The PDK used here is IHP SG13G2 with a modified .lib file: the timing, capacitance and power values were changed, while the .lef, .gds and wire RC files are unchanged. All results below are for the modified .lib, and differ from what the original PDK gives.

<file path="src/rtl/page_input_queue.sv">
// Receiving-end channel queue for the d/e/v/b stream protocol: first-word-fall-through
// storage with registered back-pressure that keeps SLACK entries free for in-flight tokens.
module page_input_queue #(
    parameter int WIDTH = 16,
    parameter int DEPTH = 4,
    parameter int SLACK = 2
) (
    input  logic                     clock,
    input  logic                     reset,
    input  logic [WIDTH-1:0]         in_d,
    input  logic                     in_e,
    input  logic                     in_v,
    output logic                     in_b,
    output logic [WIDTH-1:0]         out_d,
    output logic                     out_e,
    output logic                     out_v,
    input  logic                     out_b,
    output logic [$clog2(DEPTH):0]   level,
    output logic                     ovf
);

    localparam int AW = $clog2(DEPTH);
    localparam int CW = AW + 1;
    localparam logic [CW-1:0] FULL_COUNT = CW'(DEPTH);
    localparam logic [CW-1:0] B_THRESH   = CW'(DEPTH - SLACK);

    logic [WIDTH:0]  mem [DEPTH];
    logic [AW-1:0]   wr_ptr;
    logic [AW-1:0]   rd_ptr;
    logic [CW-1:0]   count;
    logic [CW-1:0]   count_next;
    logic [WIDTH:0]  head;
    logic            full;
    logic            pop;
    logic            push_ok;
    logic            drop;

    assign full    = (count == FULL_COUNT);
    assign pop     = out_v && !out_b;
    // A full queue still takes a token when the head leaves on the same edge.
    assign push_ok = in_v && (!full || pop);
    assign drop    = in_v && full && !pop;

    assign count_next = count + CW'(push_ok) - CW'(pop);

    // NOTE: sequential state is updated with non-blocking assignments only, so every
    // register samples the pre-edge values of its neighbours.
    always_ff @(posedge clock or negedge reset) begin
        if (!reset) begin
            wr_ptr <= '0;
            rd_ptr <= '0;
            count  <= '0;
            in_b   <= 1'b0;
            ovf    <= 1'b0;
        end else begin
            if (push_ok) wr_ptr <= wr_ptr + 1'b1;
            if (pop)     rd_ptr <= rd_ptr + 1'b1;
            if (drop)    ovf    <= 1'b1;
            count <= count_next;
            in_b  <= (count_next >= B_THRESH);
        end
    end

    // NOTE: the storage array has no reset; stale entries are never visible because
    // out_v masks the head whenever count is zero.
    always_ff @(posedge clock) begin
        if (push_ok) mem[wr_ptr] <= {in_e, in_d};
    end

    assign head  = mem[rd_ptr];
    assign out_v = (count != '0);
    assign out_d = out_v ? head[WIDTH-1:0] : '0;
    assign out_e = out_v ? head[WIDTH]     : 1'b0;
    assign level = count;

endmodule

</file>
<file path="config.mk">
export PLATFORM = ihp-sg13g2
export DESIGN_NAME = page_input_queue
export DESIGN_NICKNAME = d
export VERILOG_FILES = /design/src/rtl/page_input_queue.sv
export SDC_FILE = /design/constraint.sdc
export NUM_CORES = 1
export LEC_CHECK = 0
export ABC_AREA = 1
export BUFFER_PORTS_ARGS = -buffer_cell sg13g2_buf_2
export CORE_UTILIZATION = 60
export CTS_CLUSTER_SIZE = 7
export DETAILED_ROUTE_END_ITERATION = 8
export LIB_FILES = /design/modified/sg13g2_stdcell_typ_1p20V_25C.lib
export PLACE_DENSITY = 0.81
export SLEW_MARGIN = 20
export SYNTH_ARGS = -nofsm -noshare
export SYNTH_HDL_FRONTEND = slang
export SYNTH_SLANG_ARGS = --single-unit
export TNS_END_PERCENT = 50
</file>
<file path="constraint.sdc">
create_clock -name clock -period 2.3 [get_ports clock]
set_input_delay 0.345 -clock clock [delete_from_list [all_inputs] [get_ports clock]]
set_output_delay 0.345 -clock clock [all_outputs]
set_load 0.005 [all_outputs]
</file>
<file path="ihp-sg13g2_excerpts/config.mk">
# From ihp-sg13g2/config.mk (excerpt)
# The design's config.mk overrides what is set with ?=.
export DONT_USE_CELLS += \
sg13g2_lgcp_1 \
sg13g2_sighold \
sg13g2_slgcp_1 \
sg13g2_dfrbp_2
export IO_PLACER_V ?= Metal2
export IO_PLACER_H ?= Metal3
export CORE_MARGIN ?= 17.5
export PLACE_DENSITY ?= 0.65
export MIN_ROUTING_LAYER    ?= Metal2
export MAX_ROUTING_LAYER    ?= Metal5
</file>
<file path="ihp-sg13g2_excerpts/tech.lef">
# From ihp-sg13g2/lef/sg13g2_tech.lef (excerpt)
LAYER Metal2
  TYPE ROUTING ;
  DIRECTION VERTICAL ;
  PITCH 0.48 ;
  WIDTH 0.20 ;
END Metal2
LAYER Metal3
  TYPE ROUTING ;
  DIRECTION HORIZONTAL ;
  PITCH 0.42 ;
  WIDTH 0.20 ;
END Metal3
LAYER Metal4
  TYPE ROUTING ;
  DIRECTION VERTICAL ;
  PITCH 0.48 ;
  WIDTH 0.20 ;
END Metal4
LAYER Metal5
  TYPE ROUTING ;
  DIRECTION HORIZONTAL ;
  PITCH 0.42 ;
  WIDTH 0.20 ;
END Metal5
# From ihp-sg13g2/lef/sg13g2_stdcell.lef (excerpt)
SITE CoreSite
  CLASS CORE ;
  SIZE 0.48 BY 3.78 ;
END CoreSite
</file>
<file path="ihp-sg13g2_excerpts/setRC.tcl">
# From ihp-sg13g2/setRC.tcl (excerpt)
# kohm/um and pF/um, for estimates until the routed wires are extracted.
set_layer_rc -layer Metal2 -resistance 2.53519E-03 -capacitance 1.69121E-04
set_layer_rc -layer Metal3 -resistance 1.54329E-03 -capacitance 1.82832E-04
set_layer_rc -layer Metal4 -resistance 6.31424E-04 -capacitance 1.66454E-04
set_layer_rc -layer Metal5 -resistance 6.84051E-04 -capacitance 8.57431E-05
set_wire_rc -signal -resistance 2.07259E-03 -capacitance 1.73072E-04
set_wire_rc -clock -resistance 2.48603E-03 -capacitance 1.44812E-04
</file>
<file path="ihp-sg13g2_excerpts/modified/cells.lib">
/* Modified .lib (not the original IHP SG13G2 values) */
/* An excerpt, not the whole library; the values are the modified ones that the flow read. It holds,
   for a selection of cell families, the type with the most instances after synthesis (run 1). Some
   cells of the worst setup path after synthesis (run 1) are included. Delay tables are given for
   some arcs of that path, cut to the rows and columns near its slews and loads. Of an arc's
   conditions, only those that set its delay on the path are kept. The other tables are samples, cut
   to their first index points. Other cells, attributes and tables are omitted. */
/* /design/modified/sg13g2_stdcell_typ_1p20V_25C.lib (modified) */
library (sg13g2_stdcell_typ_1p20V_25C) {
  delay_model : table_lookup;
  capacitive_load_unit (1,pf);
  leakage_power_unit : "1pW";
  time_unit : "1ns";
  voltage_unit : "1V";
  nom_voltage : 1.2;
  power_lut_template (POWER_7x7ds1) {
    variable_1 : input_transition_time;
    variable_2 : total_output_net_capacitance;
  }
  lu_table_template (TIMING_DELAY_7x7ds1) {
    variable_1 : input_net_transition;
    variable_2 : total_output_net_capacitance;
  }
  power_lut_template (passive_POWER_7x1ds1) {
    variable_1 : input_transition_time;
  }
  cell (sg13g2_a21oi_1) {
    area : 9.072;
    cell_leakage_power : 119.056;
    pin (Y) {
      direction : "output";
      function : "!((A1*A2)+B1)";
      max_capacitance : 0.3;
      timing () {
        related_pin : "A1";
        timing_sense : negative_unate;
        timing_type : combinational;
        cell_rise (TIMING_DELAY_7x7ds1) {
          index_1 ("0.0186, 0.0966, 0.174");
          index_2 ("0.001, 0.0234");
          values ( \
            "0.0835002, 0.318091", \
            "0.129313, 0.375868", \
            "0.154391, 0.424445" \
          );
        }
      }
      internal_power () {
        related_pin : "B1";
        rise_power (POWER_7x7ds1) {
          index_1 ("0.0186, 0.0966, 0.174");
          index_2 ("0.001, 0.0234");
          values ( \
            "0.00271188, 0.00325296", \
            "0.00264, 0.00295201", \
            "0.00282622, 0.00285944" \
          );
        }
      }
    }
    pin (A1) {
      direction : "input";
      capacitance : 0.00289336;
      rise_capacitance : 0.00286648;
      fall_capacitance : 0.00292024;
    }
    pin (A2) {
      direction : "input";
      capacitance : 0.00292751;
      rise_capacitance : 0.00297199;
      fall_capacitance : 0.00288303;
    }
    pin (B1) {
      direction : "input";
      capacitance : 0.00276316;
      rise_capacitance : 0.00283085;
      fall_capacitance : 0.00269548;
    }
  }
  cell (sg13g2_buf_2) {
    area : 9.072;
    pin (X) {
      direction : "output";
      function : "A";
      max_capacitance : 0.6;
      timing () {
        related_pin : "A";
        timing_sense : positive_unate;
        timing_type : combinational;
        cell_rise (TIMING_DELAY_7x7ds1) {
          index_1 ("0.0186, 0.0966, 0.174");
          index_2 ("0.001, 0.0468, 0.078");
          values ( \
            "0.0852238, 0.191827, 0.25835", \
            "0.142133, 0.250379, 0.316829", \
            "0.178954, 0.289452, 0.356004" \
          );
        }
      }
    }
    pin (A) {
      direction : "input";
      capacitance : 0.00277642;
      rise_capacitance : 0.00282278;
      fall_capacitance : 0.00273005;
    }
  }
  cell (sg13g2_buf_8) {
    area : 23.5872;
    cell_leakage_power : 1468.5;
    pin (X) {
      direction : "output";
      function : "A";
      max_capacitance : 2.4;
    }
    pin (A) {
      direction : "input";
      capacitance : 0.00907973;
      rise_capacitance : 0.00923138;
      fall_capacitance : 0.00892808;
    }
  }
  cell (sg13g2_dfrbpq_1) {
    area : 48.9888;
    cell_leakage_power : 663.671;
    pin (Q) {
      direction : "output";
      function : "IQ";
      max_capacitance : 0.3;
      timing () {
        related_pin : "CLK";
        timing_sense : non_unate;
        timing_type : rising_edge;
        cell_rise (TIMING_DELAY_7x7ds1) {
          index_1 ("0.0186, 0.0966");
          index_2 ("0.001, 0.0234, 0.039");
          values ( \
            "0.157875, 0.223772, 0.267521", \
            "0.195822, 0.262299, 0.306165" \
          );
        }
      }
    }
    pin (CLK) {
      direction : "input";
      capacitance : 0.00265889;
      rise_capacitance : 0.00285058;
      fall_capacitance : 0.00243526;
      internal_power () {
        rise_power (passive_POWER_7x1ds1) {
          index_1 ("0.0186, 0.0966");
          values ( \
            "0.013698, 0.013219" \
          );
        }
      }
    }
    pin (D) {
      direction : "input";
      capacitance : 0.00136284;
      rise_capacitance : 0.00135315;
      fall_capacitance : 0.00137253;
    }
    pin (RESET_B) {
      direction : "input";
      capacitance : 0.00488319;
      rise_capacitance : 0.00489273;
      fall_capacitance : 0.00487524;
    }
    ff (IQ,IQN) {
      clear : "RESET_B'";
      clocked_on : "CLK";
      next_state : "D";
    }
  }
  cell (sg13g2_inv_1) {
    area : 5.4432;
    cell_leakage_power : 90.7246;
    pin (Y) {
      direction : "output";
      function : "!(A)";
      max_capacitance : 0.3;
      timing () {
        related_pin : "A";
        timing_sense : negative_unate;
        timing_type : combinational;
        cell_rise (TIMING_DELAY_7x7ds1) {
          index_1 ("0.0186, 0.0966, 0.174");
          index_2 ("0.001, 0.0234, 0.039");
          values ( \
            "0.0366052, 0.151116, 0.228084", \
            "0.0709035, 0.226735, 0.306769", \
            "0.0880376, 0.286633, 0.376002" \
          );
        }
      }
    }
    pin (A) {
      direction : "input";
      capacitance : 0.00283878;
      rise_capacitance : 0.00289001;
      fall_capacitance : 0.00278755;
    }
  }
  cell (sg13g2_mux2_1) {
    area : 18.144;
    cell_leakage_power : 317.777;
    pin (X) {
      direction : "output";
      function : "(!S*A0)+(S*A1)";
      max_capacitance : 0.3;
      timing () {
        related_pin : "S";
        timing_sense : negative_unate;
        timing_type : combinational;
        when : "(A0 * !A1)";
        cell_fall (TIMING_DELAY_7x7ds1) {
          index_1 ("0.0966, 0.174, 0.3294");
          index_2 ("0.001, 0.0234");
          values ( \
            "0.288947, 0.399835", \
            "0.324687, 0.435377", \
            "0.375954, 0.486802" \
          );
        }
      }
    }
    pin (A0) {
      direction : "input";
      capacitance : 0.00339227;
      rise_capacitance : 0.00344407;
      fall_capacitance : 0.00334046;
    }
    pin (A1) {
      direction : "input";
      capacitance : 0.00351922;
      rise_capacitance : 0.00357082;
      fall_capacitance : 0.00346763;
    }
    pin (S) {
      direction : "input";
      capacitance : 0.00616138;
      rise_capacitance : 0.00621784;
      fall_capacitance : 0.00610492;
    }
  }
  cell (sg13g2_nand2_1) {
    area : 7.2576;
    cell_leakage_power : 125.118;
    pin (Y) {
      direction : "output";
      function : "!(A*B)";
      max_capacitance : 0.3;
      timing () {
        related_pin : "A";
        timing_sense : negative_unate;
        timing_type : combinational;
        cell_rise (TIMING_DELAY_7x7ds1) {
          index_1 ("0.0186, 0.0966, 0.174");
          index_2 ("0.001, 0.0234, 0.039");
          values ( \
            "0.0299878, 0.114656, 0.171727", \
            "0.0576914, 0.170957, 0.230064", \
            "0.0715167, 0.215567, 0.281733" \
          );
        }
      }
    }
    pin (A) {
      direction : "input";
      capacitance : 0.00337654;
      rise_capacitance : 0.00342534;
      fall_capacitance : 0.00332774;
    }
    pin (B) {
      direction : "input";
      capacitance : 0.0034844;
      rise_capacitance : 0.00362236;
      fall_capacitance : 0.00334643;
    }
  }
  cell (sg13g2_nor2_1) {
    area : 7.2576;
    pin (Y) {
      direction : "output";
      function : "!(A+B)";
      max_capacitance : 0.3;
      timing () {
        related_pin : "B";
        timing_sense : negative_unate;
        timing_type : combinational;
        cell_fall (TIMING_DELAY_7x7ds1) {
          index_1 ("0.0186, 0.0966, 0.174");
          index_2 ("0.001, 0.0234, 0.039");
          values ( \
            "0.0285203, 0.0958628, 0.140674", \
            "0.0561555, 0.155715, 0.204348", \
            "0.0709067, 0.200404, 0.257644" \
          );
        }
      }
    }
    pin (A) {
      direction : "input";
      capacitance : 0.00261498;
      rise_capacitance : 0.00259047;
      fall_capacitance : 0.00263949;
    }
    pin (B) {
      direction : "input";
      capacitance : 0.00251039;
      rise_capacitance : 0.00257378;
      fall_capacitance : 0.00244699;
    }
  }
  cell (sg13g2_nor2_2) {
    area : 10.8864;
    cell_leakage_power : 243.816;
    pin (Y) {
      direction : "output";
      function : "!(A+B)";
      max_capacitance : 0.3;
      internal_power () {
        related_pin : "B";
        rise_power (POWER_7x7ds1) {
          index_1 ("0.0186, 0.0966");
          index_2 ("0.001, 0.0234");
          values ( \
            "0.00853178, 0.0101545", \
            "0.00843484, 0.0090127" \
          );
        }
      }
    }
    pin (A) {
      direction : "input";
      capacitance : 0.00499086;
      rise_capacitance : 0.00495154;
      fall_capacitance : 0.00503017;
    }
    pin (B) {
      direction : "input";
      capacitance : 0.00481972;
      rise_capacitance : 0.00494596;
      fall_capacitance : 0.00469346;
    }
  }
  cell (sg13g2_o21ai_1) {
    area : 9.072;
    cell_leakage_power : 205.157;
    pin (Y) {
      direction : "output";
      function : "!((A1+A2)*B1)";
      max_capacitance : 0.3;
      timing () {
        related_pin : "A1";
        timing_sense : negative_unate;
        timing_type : combinational;
        cell_rise (TIMING_DELAY_7x7ds1) {
          index_1 ("0.0186, 0.0966");
          index_2 ("0.001, 0.0234");
          values ( \
            "0.110288, 0.368985", \
            "0.157325, 0.422453" \
          );
        }
      }
    }
    pin (A1) {
      direction : "input";
      capacitance : 0.00330412;
      rise_capacitance : 0.0033949;
      fall_capacitance : 0.00321334;
    }
    pin (A2) {
      direction : "input";
      capacitance : 0.00327379;
      rise_capacitance : 0.00345699;
      fall_capacitance : 0.00309059;
    }
    pin (B1) {
      direction : "input";
      capacitance : 0.00314544;
      rise_capacitance : 0.00323363;
      fall_capacitance : 0.00305725;
    }
  }
  cell (sg13g2_or2_1) {
    area : 9.072;
    cell_leakage_power : 114.895;
    pin (X) {
      direction : "output";
      function : "(A+B)";
      max_capacitance : 0.3;
      timing () {
        related_pin : "A";
        timing_sense : positive_unate;
        timing_type : combinational;
        cell_rise (TIMING_DELAY_7x7ds1) {
          index_1 ("0.0186, 0.0966");
          index_2 ("0.001, 0.0234");
          values ( \
            "0.057494, 0.124788", \
            "0.095401, 0.163229" \
          );
        }
      }
    }
    pin (A) {
      direction : "input";
      capacitance : 0.00269094;
      rise_capacitance : 0.00268064;
      fall_capacitance : 0.00270123;
    }
    pin (B) {
      direction : "input";
      capacitance : 0.00250386;
      rise_capacitance : 0.00256037;
      fall_capacitance : 0.00244734;
    }
  }
  cell (sg13g2_tiehi) {
    area : 7.2576;
    cell_leakage_power : 127.165;
    pin (L_HI) {
      direction : "output";
      function : "1";
    }
  }
  cell (sg13g2_xnor2_1) {
    area : 14.5152;
    cell_leakage_power : 338.895;
    pin (Y) {
      direction : "output";
      function : "!(A^B)";
      max_capacitance : 0.3;
      timing () {
        related_pin : "A";
        timing_sense : non_unate;
        timing_type : combinational;
        cell_rise (TIMING_DELAY_7x7ds1) {
          index_1 ("0.0186, 0.0966, 0.174");
          index_2 ("0.001, 0.0234");
          values ( \
            "0.097913, 0.335547", \
            "0.147488, 0.393449", \
            "0.178285, 0.443461" \
          );
        }
      }
    }
    pin (A) {
      direction : "input";
      capacitance : 0.00500339;
      rise_capacitance : 0.00503293;
      fall_capacitance : 0.00497385;
    }
    pin (B) {
      direction : "input";
      capacitance : 0.0045286;
      rise_capacitance : 0.00454755;
      fall_capacitance : 0.00450964;
    }
  }
}
</file>
# results with the modified .lib
Cells and area after synthesis (run 1), for the excerpt's cell types
{ "synth_cell_usage": {"columns": ["cell", "count", "total_area_um2"], "rows": [
  ["dfrbpq_1", 77, 3772.1],
  ["a21oi_1", 46, 417.3],
  ["inv_1", 44, 239.5],
  ["nor2_2", 41, 446.3],
  ["nor2_1", 41, 297.6],
  ["o21ai_1", 34, 308.4],
  ["nand2_1", 22, 159.7],
  ["mux2_1", 17, 308.4],
  ["buf_8", 12, 283.0],
  ["buf_2", 8, 72.6],
  ["xnor2_1", 2, 29.0],
  ["or2_1", 2, 18.1],
  ["tiehi", 1, 7.3],
  ["other types (11)", 60, 791.1],
  ["all cells", 407, 7150.6]
]} }

Slew, load and delay along the worst setup path after synthesis (run 1)
Ideal clock, no wire load.
{ "synth_launch": {"kind": "register to output", "launch_clk_at_ns": 0.0000} }
{ "synth_arcs": {"columns": ["cell", "arc", "edge_in_out", "in_slew_ns", "load_cap_pF", "cell_delay_ns"], "rows": [
  ["dfrbpq_1", "CLK -> Q", "rise -> rise", 0.0000, 0.0028, 0.1542],
  ["buf_2", "A -> X", "rise -> rise", 0.0244, 0.0324, 0.1626],
  ["buf_2", "A -> X", "rise -> rise", 0.1157, 0.0622, 0.2928],
  ["mux2_1", "S -> X", "rise -> fall", 0.2062, 0.0029, 0.3448],
  ["a21oi_1", "A1 -> Y", "fall -> rise", 0.0594, 0.0026, 0.1244],
  ["nor2_1", "B -> Y", "rise -> fall", 0.1158, 0.0050, 0.0789]
]} }
{ "synth_capture": {"arrival_time_ns": 1.1576, "required_ns": 1.9550, "slack_ns": 0.7974} }

# results with the modified .lib
==> results of run 1 <==
==> metal layers <==
metal,vias to the layer above,wire (µm),part of all wire
Metal3,55,5080,0.41
Metal2,1392,7210,0.58
Metal5,-,18,0.0014
Metal4,2,197,0.016
Metal1,1634,-,-
==> layout make-up <==
type | count | area (µm²)
Multi-Input combinational cell | 259 | 2750
Timing Repair Buffer | 93 | 889
Fill cell | 523 | 2900
Inverter | 46 | 259
Clock buffer | 20 | 419
Sequential cell | 77 | 3770
Tie cell | 68 | 494
==> Yosys cell counts (all sizes together) <==
| master | count | share of area |
|---|---|---|
| a21o | 1 | 0.0018 |
| a21oi | 85 | 0.14 |
| nor4 | 1 | 0.0015 |
| xnor2 | 2 | 0.0041 |
| nor3 | 9 | 0.015 |
| xor2 | 1 | 0.0020 |
| tiehi | 1 | 0.0010 |
| o21ai | 34 | 0.043 |
| nand3 | 2 | 0.0025 |
| dfrbpq | 77 | 0.53 |
| mux2 | 17 | 0.043 |
| inv | 46 | 0.036 |
| nor2 | 82 | 0.10 |
| or2 | 2 | 0.0025 |
| buf | 24 | 0.054 |
| nand2 | 23 | 0.024 |
==> logic make-up after synthesis <==
family / count (synthesis)
buffers and inverters: 70
flip-flops: 77
AO/OA/AOI/OAI: 120
other: 1
multiplexers: 17
AND/OR/NAND/NOR: 119
XOR/XNOR: 3
==> state kept, by name, indices dropped and copies added, names as in the netlist <==
signal  cells
in_b        1
level       3
mem        68
ovf         1
rd_ptr      2
wr_ptr      2
==> worst reg2reg max path, delay by kind of cell (launching register included) <==
family / cells / stage delay, ns
AO/OA/AOI/OAI: 1 / 0.11
buffers and inverters: 2 / 0.52
AND/OR/NAND/NOR: 5 / 0.89
flip-flops: 1 / 0.26
==> metrics by stage <==
stage	instance area [µm²]	util	worst slack (ns)	total power, mW	hold slack (ns)
after global routing	8580	0.748	-0.112	7.98	0.00889
after detailed placement	7990	0.695	0.175	5.97	0.349
after floorplan	7640	-	0.797	5.26	0.333
after global placement	7990	0.695	0.305	5.88	0.342
final	8580	0.748	0.0313	7.63	0.0410
after CTS	8440	0.735	0.00421	7.47	0.0254
==> worst max path at each step <==
stage / cells after the start / slack (ns) / end
3_3_place_gp: 9 / 0.30 / mem[3][9]$_DFFE_PP_
5_1_grt: 7 / -0.11 / out_e
6_report: 7 / 0.03 / out_e
2_1_floorplan: 5 / 0.80 / out_d[10]
3_5_place_dp: 9 / 0.18 / mem[3][6]$_DFFE_PP_
4_1_cts: 5 / 0.004 / out_d[13]
==> power breakdown <==
| part | switching [mW] | internal [mW] |
|---|---|---|
| registers | 0.258 | 3.30 |
| clock network | 0.342 | 1.10 |
| logic | 1.00 | 1.63 |
==> what timing repair did <==
item | 4_1_cts | 5_1_grt
hold endpoints to repair | 0 | 0
setup buffers | 0 | 9
resized for setup | 8 | 16
pin swaps | 0 | 7
setup endpoints to repair | 10 | 17
hold buffers | 0 | 0
==> placed cells by master (no fill, tap or decap), drive strengths merged <==
cell / synthesis / layout
buf: 24 / 113
a21oi: 85 / 85
nor2: 82 / 82
dfrbpq: 77 / 77
tiehi: 1 / 68
inv: 46 / 46
o21ai: 34 / 34
nand2: 23 / 23
mux2: 17 / 17
nor3: 9 / 9
or2: 2 / 2
nand3: 2 / 2
xnor2: 2 / 2
nor4: 1 / 1
xor2: 1 / 1
a21o: 1 / 1
==> flow_summary_export.csv, run 1 <==
group,metric,value,unit
global_routing,grt_max_degree,17,
global_routing,grt-ovfl-total,0,
route,drc_errors,0,
setup_path,path_class,"register to primary output",
finish,drive_gt1_frac,0.311,
route,viasPerCell,5.48,
setup_path,critPathTopFamily,"compound AO/OA/AOI/OAI gates",
logic_synthesis,syn_area,7150,µm²
setup_path,endpoint_kind,"primary output",
placed_design,placed_cells_incl_taps,534,
setup_path,critPathLaunch,"rd_ptr[0]$_DFFE_PN0P_",
logic_synthesis,synth_comb_area_leader,"compound AO/OA/AOI/OAI gates",
route,drtIter0Drc,209,
placed_design,portBuffers,43,
finish,n_antenna_cell,0,
global_routing,grt_pass1_vias,3184,
placed_design,dp.final_hpwl,9200,µm
logic_synthesis,synthCells,407,
timing,tns,0,ns
timing,setup_violations,0,
cts,tritoncts,"done",
global_routing,top_usage_layer,"Metal2",
setup_path,arrival,1.92,ns
route,wl,12500,µm
timing,drv_slew,0,
global_routing,grt_usage,0.0834,
setup_path,regToRegStartpoint,"level[1]$_DFF_PN0_",
min_path,whs_path_depth,3,
logic_synthesis,synthMuxAreaShare,0.0431,
cts,cts_buffer_depth,2,
floorplanning,die_y,144,µm
min_path,hold_end,"mem[3][1]$_DFFE_PP_",
global_routing,metal2_usage,0.220,
timing,timing.fmax,441,MHz
setup_path,worstPathMaxFanout,8,
min_path,worstHoldStart,"in_d[1]",
cts,cts_root_buf,"buf_4",
setup_path,critical-path-slowest-cell,"dfrbpq_2",
route,drt-pass1-iter-count,4,
setup_path,rr_endpoint,"mem[3][6]$_DFFE_PP_",
logic_synthesis,ys_seq_area_frac,0.528,
floorplanning,num_tap_cells,0,
floorplanning,std_cell_rows,28,
power_and_ir_drop,peakVddDrop,7280,µV
floorplanning,ioPinCount,44,
global_routing,grtUsagemetal3,0.125,
status,violations,"max-fanout violations",
setup_path,reg2reg_depth,8,
logic_synthesis,synth_cell_type_count,24,
timing,grt_setup_unrepaired,"yes",
setup_path,r2r_slack,0.38,ns
placed_design,gp_congestion,0.483,
logic_synthesis,synthXorXnorAreaFrac,0.00609,
route,vias,3083,
setup_path,crit_path_max_incr_delay,0.26,ns
cts,cts_buffers,17,
cts,clk_pin_slew,0.06,ns
min_path,min_path_type,"input pin to register",
logic_synthesis,yosysWarnings,1,
cts,clock_sinks,77,
timing,hold_viol,0,
setup_path,crit_path_start_kind,"register",
cts,clock_latency,0.56,ns
timing,relSlewSlack,0.778,
setup_path,cp.required,1.96,ns
timing,drv_fanout,1,
run,drv_cap,0,
floorplanning,core-area,11500,µm²
setup_path,cp.buffers_inverters,3,
logic_synthesis,synthSimpleGateAreaFrac,0.150,
power_and_ir_drop,power_density,889,nW/µm²
power_and_ir_drop,leakagePower,441,nW
global_routing,grt_pass1_wl,19800,µm
finish,area_growth,20.0,%
cts,htreeDepth,4,
logic_synthesis,avgSynthCellArea,17.6,µm²
route,ant_nets,0,
finish,layout.nets,583,
floorplanning,dieArea,20800,µm²
global_routing,grtUsagemetal4,0,
setup_path,cp_cell_sequence,"buf_8 -> buf_8 -> o21ai_1 -> a21oi_2 -> a21oi_2 -> nor2_2 -> buf_2",
timing,worst_pin_slew,0.556,ns
timing,skew,0.00610,ns
timing,fin_crit,2.27,ns
floorplanning,start_util,0.623,
route,wl_per_cell,22.2,µm
logic_synthesis,synth_compound_area_frac,0.182,
logic_synthesis,ys_ff_latch,77,
floorplanning,die_w,144,µm
timing,finalCritPeriodShare,0.986,
global_routing,antenna_found_initial,0,
finish,instances_no_fill,563,
status,outcome,"complete, but fails checks",
(Power assumes the default switching activity.)
==> inputs of run 2 (changes only) <==
--- a/config.mk
+++ b/config.mk
@@ -7,11 +7,11 @@
 export LEC_CHECK = 0
 export ABC_AREA = 1
 export BUFFER_PORTS_ARGS = -buffer_cell sg13g2_buf_2
-export CORE_UTILIZATION = 60
+export CORE_UTILIZATION = 45
 export CTS_CLUSTER_SIZE = 7
 export DETAILED_ROUTE_END_ITERATION = 8
 export LIB_FILES = /design/modified/sg13g2_stdcell_typ_1p20V_25C.lib
-export PLACE_DENSITY = 0.81
+export PLACE_DENSITY = 0.62
 export SLEW_MARGIN = 20
 export SYNTH_ARGS = -nofsm -noshare
 export SYNTH_HDL_FRONTEND = slang
==> constraint.sdc (replaced) <==
create_clock -name clock -period 2.3 [get_ports clock]
set_input_delay 0.46 -clock clock [delete_from_list [all_inputs] [get_ports clock]]
set_output_delay 0.46 -clock clock [all_outputs]
set_load 0.005 [all_outputs]
# results with the modified .lib
==> flow_summary_export.csv, run 2 (synthesized netlist as in run 1, its figures left out) <==
group,metric,value,unit
timing,hold_viol,0,
global_routing,grt_pass1_vias,3189,
finish,top_register,"mem",
finish,n_antenna_cell,0,
timing,drv_slew,0,
placed_design,placed_cells_incl_taps,536,
floorplanning,core-area,15200,µm²
timing,grt_setup_unrepaired,"yes",
floorplanning,die_w,161,µm
floorplanning,num_tap_cells,0,
route,drt-pass1-iter-count,4,
setup_path,crit_path_max_incr_delay,0.25,ns
setup_path,arrival,1.79,ns
floorplanning,dieArea,25900,µm²
power_and_ir_drop,p_comb_frac,0.343,
timing,fin_crit,2.25,ns
power_and_ir_drop,power_density,881,nW/µm²
cts,clock_sinks,77,
route,wl_per_cell,20.7,µm
run,drv_cap,0,
finish,layout.nets,578,
setup_path,endpoint_kind,"primary output",
power_and_ir_drop,leakagePower,943,nW
route,drtIter0Drc,164,
power_and_ir_drop,swShare,0.201,
cts,cts_buffers,17,
global_routing,antenna_found_initial,0,
setup_path,path_class,"register to primary output",
cts,tritoncts,"done",
timing,timing.fmax,443,MHz
placed_design,gp_congestion,0.469,
cts,clock_latency,0.55,ns
cts,cts_root_buf,"buf_4",
setup_path,critical-path-slowest-cell,"dfrbpq_2",
setup_path,r2r_slack,0.56,ns
finish,mostFrequentLayoutCell,"dfrbpq_1",
cts,htreeDepth,4,
cts,cts_buffer_depth,2,
route,wl_metal3,5170,µm
power_and_ir_drop,clockPowerShare,0.190,
timing,drv_fanout,1,
finish,post-route-util,0.566,
global_routing,grt_usage,0.0637,
cts,cts_hold_buf,0,
setup_path,crit_path_start_kind,"register",
power_and_ir_drop,intPower,6.06,mW
route,highest_layer,"Metal5",
global_routing,grt_pass1_wl,18800,µm
setup_path,cp.required,1.84,ns
power_and_ir_drop,peakVddDrop,16600,µV
floorplanning,die_y,161,µm
setup_path,cp_cell_sequence,"buf_16 -> buf_8 -> o21ai_1 -> a21oi_1 -> a21oi_1 -> nor2_1 -> buf_2",
route,ant_nets,0,
setup_path,cpMostUsedCell,"a21oi_1",
global_routing,grt_max_degree,17,
route,viasPerCell,5.30,
finish,drive_gt1_frac,0.333,
timing,tns,0,ns
route,drc_errors,0,
finish,largest_reg_flops,68,
route,wl,11500,µm
floorplanning,start_util,0.470,
power_and_ir_drop,p_total,7.59,mW
floorplanning,std_cell_rows,32,
finish,area_growth,20.5,%
floorplanning,ioPinCount,44,
timing,worst_pin_slew,0.384,ns
timing,setup_violations,0,
route,metal4_length,203,µm
timing,skew,0.0104,ns
cts,clk_pin_slew,0.06,ns
status,violations,"max-fanout violations",
placed_design,dp.final_hpwl,8800,µm
power_and_ir_drop,p_sw,1.53,mW
route,drt-metal2-wl,6140,µm
min_path,min_path_type,"input pin to register",
status,outcome,"complete, but fails checks",
route,vias,2957,
placed_design,portBuffers,43,
finish,instances_no_fill,558,
power_and_ir_drop,power_frac_seq,0.468,
timing,finalCritPeriodShare,0.980,
global_routing,grt-ovfl-total,0,
finish,layout_common_cells,"dfrbpq_1 (75), tiehi (68), buf_2 (63)",
setup_path,worstPathMaxFanout,8,
timing,relSlewSlack,0.847,
==> run 2: cell types whose count changed in the layout (fill, tap and decap cells not counted) <==
cell / previous run / this run
buf_1: 31 / 18
buf_2: 58 / 63
buf_4: 1 / 4
a21oi_1: 43 / 42
a21oi_2: 42 / 43
buf_16: 0 / 1
buf_8: 23 / 22
dfrbpq_1: 76 / 75
dfrbpq_2: 1 / 2
inv_2: 2 / 1
inv_4: 1 / 2
nor2_1: 40 / 39
nor2_2: 42 / 43
==> run 2: through the flow <==
stage | hold slack, ns | setup slack (ns) | area, µm²
final | 0.159 | 0.0452 | 8610
after global routing | 0.118 | -0.104 | 8610
after CTS | 0.146 | -0.00984 | 8530
after detailed placement | 0.345 | 0.286 | 8030
after global placement | 0.341 | 0.330 | 8030
after floorplan | 0.333 | 0.682 | 7640
==> run 2: power by group through the flow <==
stage | registers (mW) | logic [mW] | clock network [mW]
4_1_cts | 3.56 | 2.52 | 1.46
5_1_grt | 3.60 | 2.85 | 1.53
2_1_floorplan | 3.50 | 1.76 | 0
3_5_place_dp | 3.59 | 2.40 | 0
3_3_place_gp | 3.58 | 2.37 | 0
6_report | 3.55 | 2.60 | 1.44
==> run 2: routing by layer <==
layer,track usage,vias to the layer above
Metal5,0,-
Metal3,0.106,34
Metal2,0.154,1297
Metal4,0,4
Metal1,-,1622
==> run 2: final timing paths <==
path	from	end	depth (start not counted)
max in group asynchronous	reset	level[0]$_DFF_PN0_	2
hold / removal	in_d[6]	mem[3][6]$_DFFE_PP_	3
setup reg to reg	level[1]$_DFF_PN0_	mem[3][11]$_DFFE_PP_	9
setup / recovery	rd_ptr[0]$_DFFE_PN0P_	out_d[7]	7
min in group asynchronous	reset	level[2]$_DFF_PN0_	1
hold reg to reg	mem[2][5]$_DFFE_PP_	mem[2][5]$_DFFE_PP_	2
==> run 2: layout make-up <==
cell class,count,area (µm²)
multi-input cells,259,2760
fillers,838,6600
inverters,46,263
tie cells,68,494
repair buffers,88,905
clock buffers,20,419
flip-flops and latches,77,3780
==> run 2: repair_timing <==
action / in CTS / in global routing
pin swaps: 1 / 5
setup buffers: 1 / 1
endpoints found under the setup margin: 17 / 17
resized for setup: 15 / 15
==> run 2: worst max-delay path: cells and delay by family (launching register included) <==
family          cells  cell delay [ns]
flops               1             0.25
buf+inv             3             0.43
compound gates      3             0.48
simple gates        1             0.09
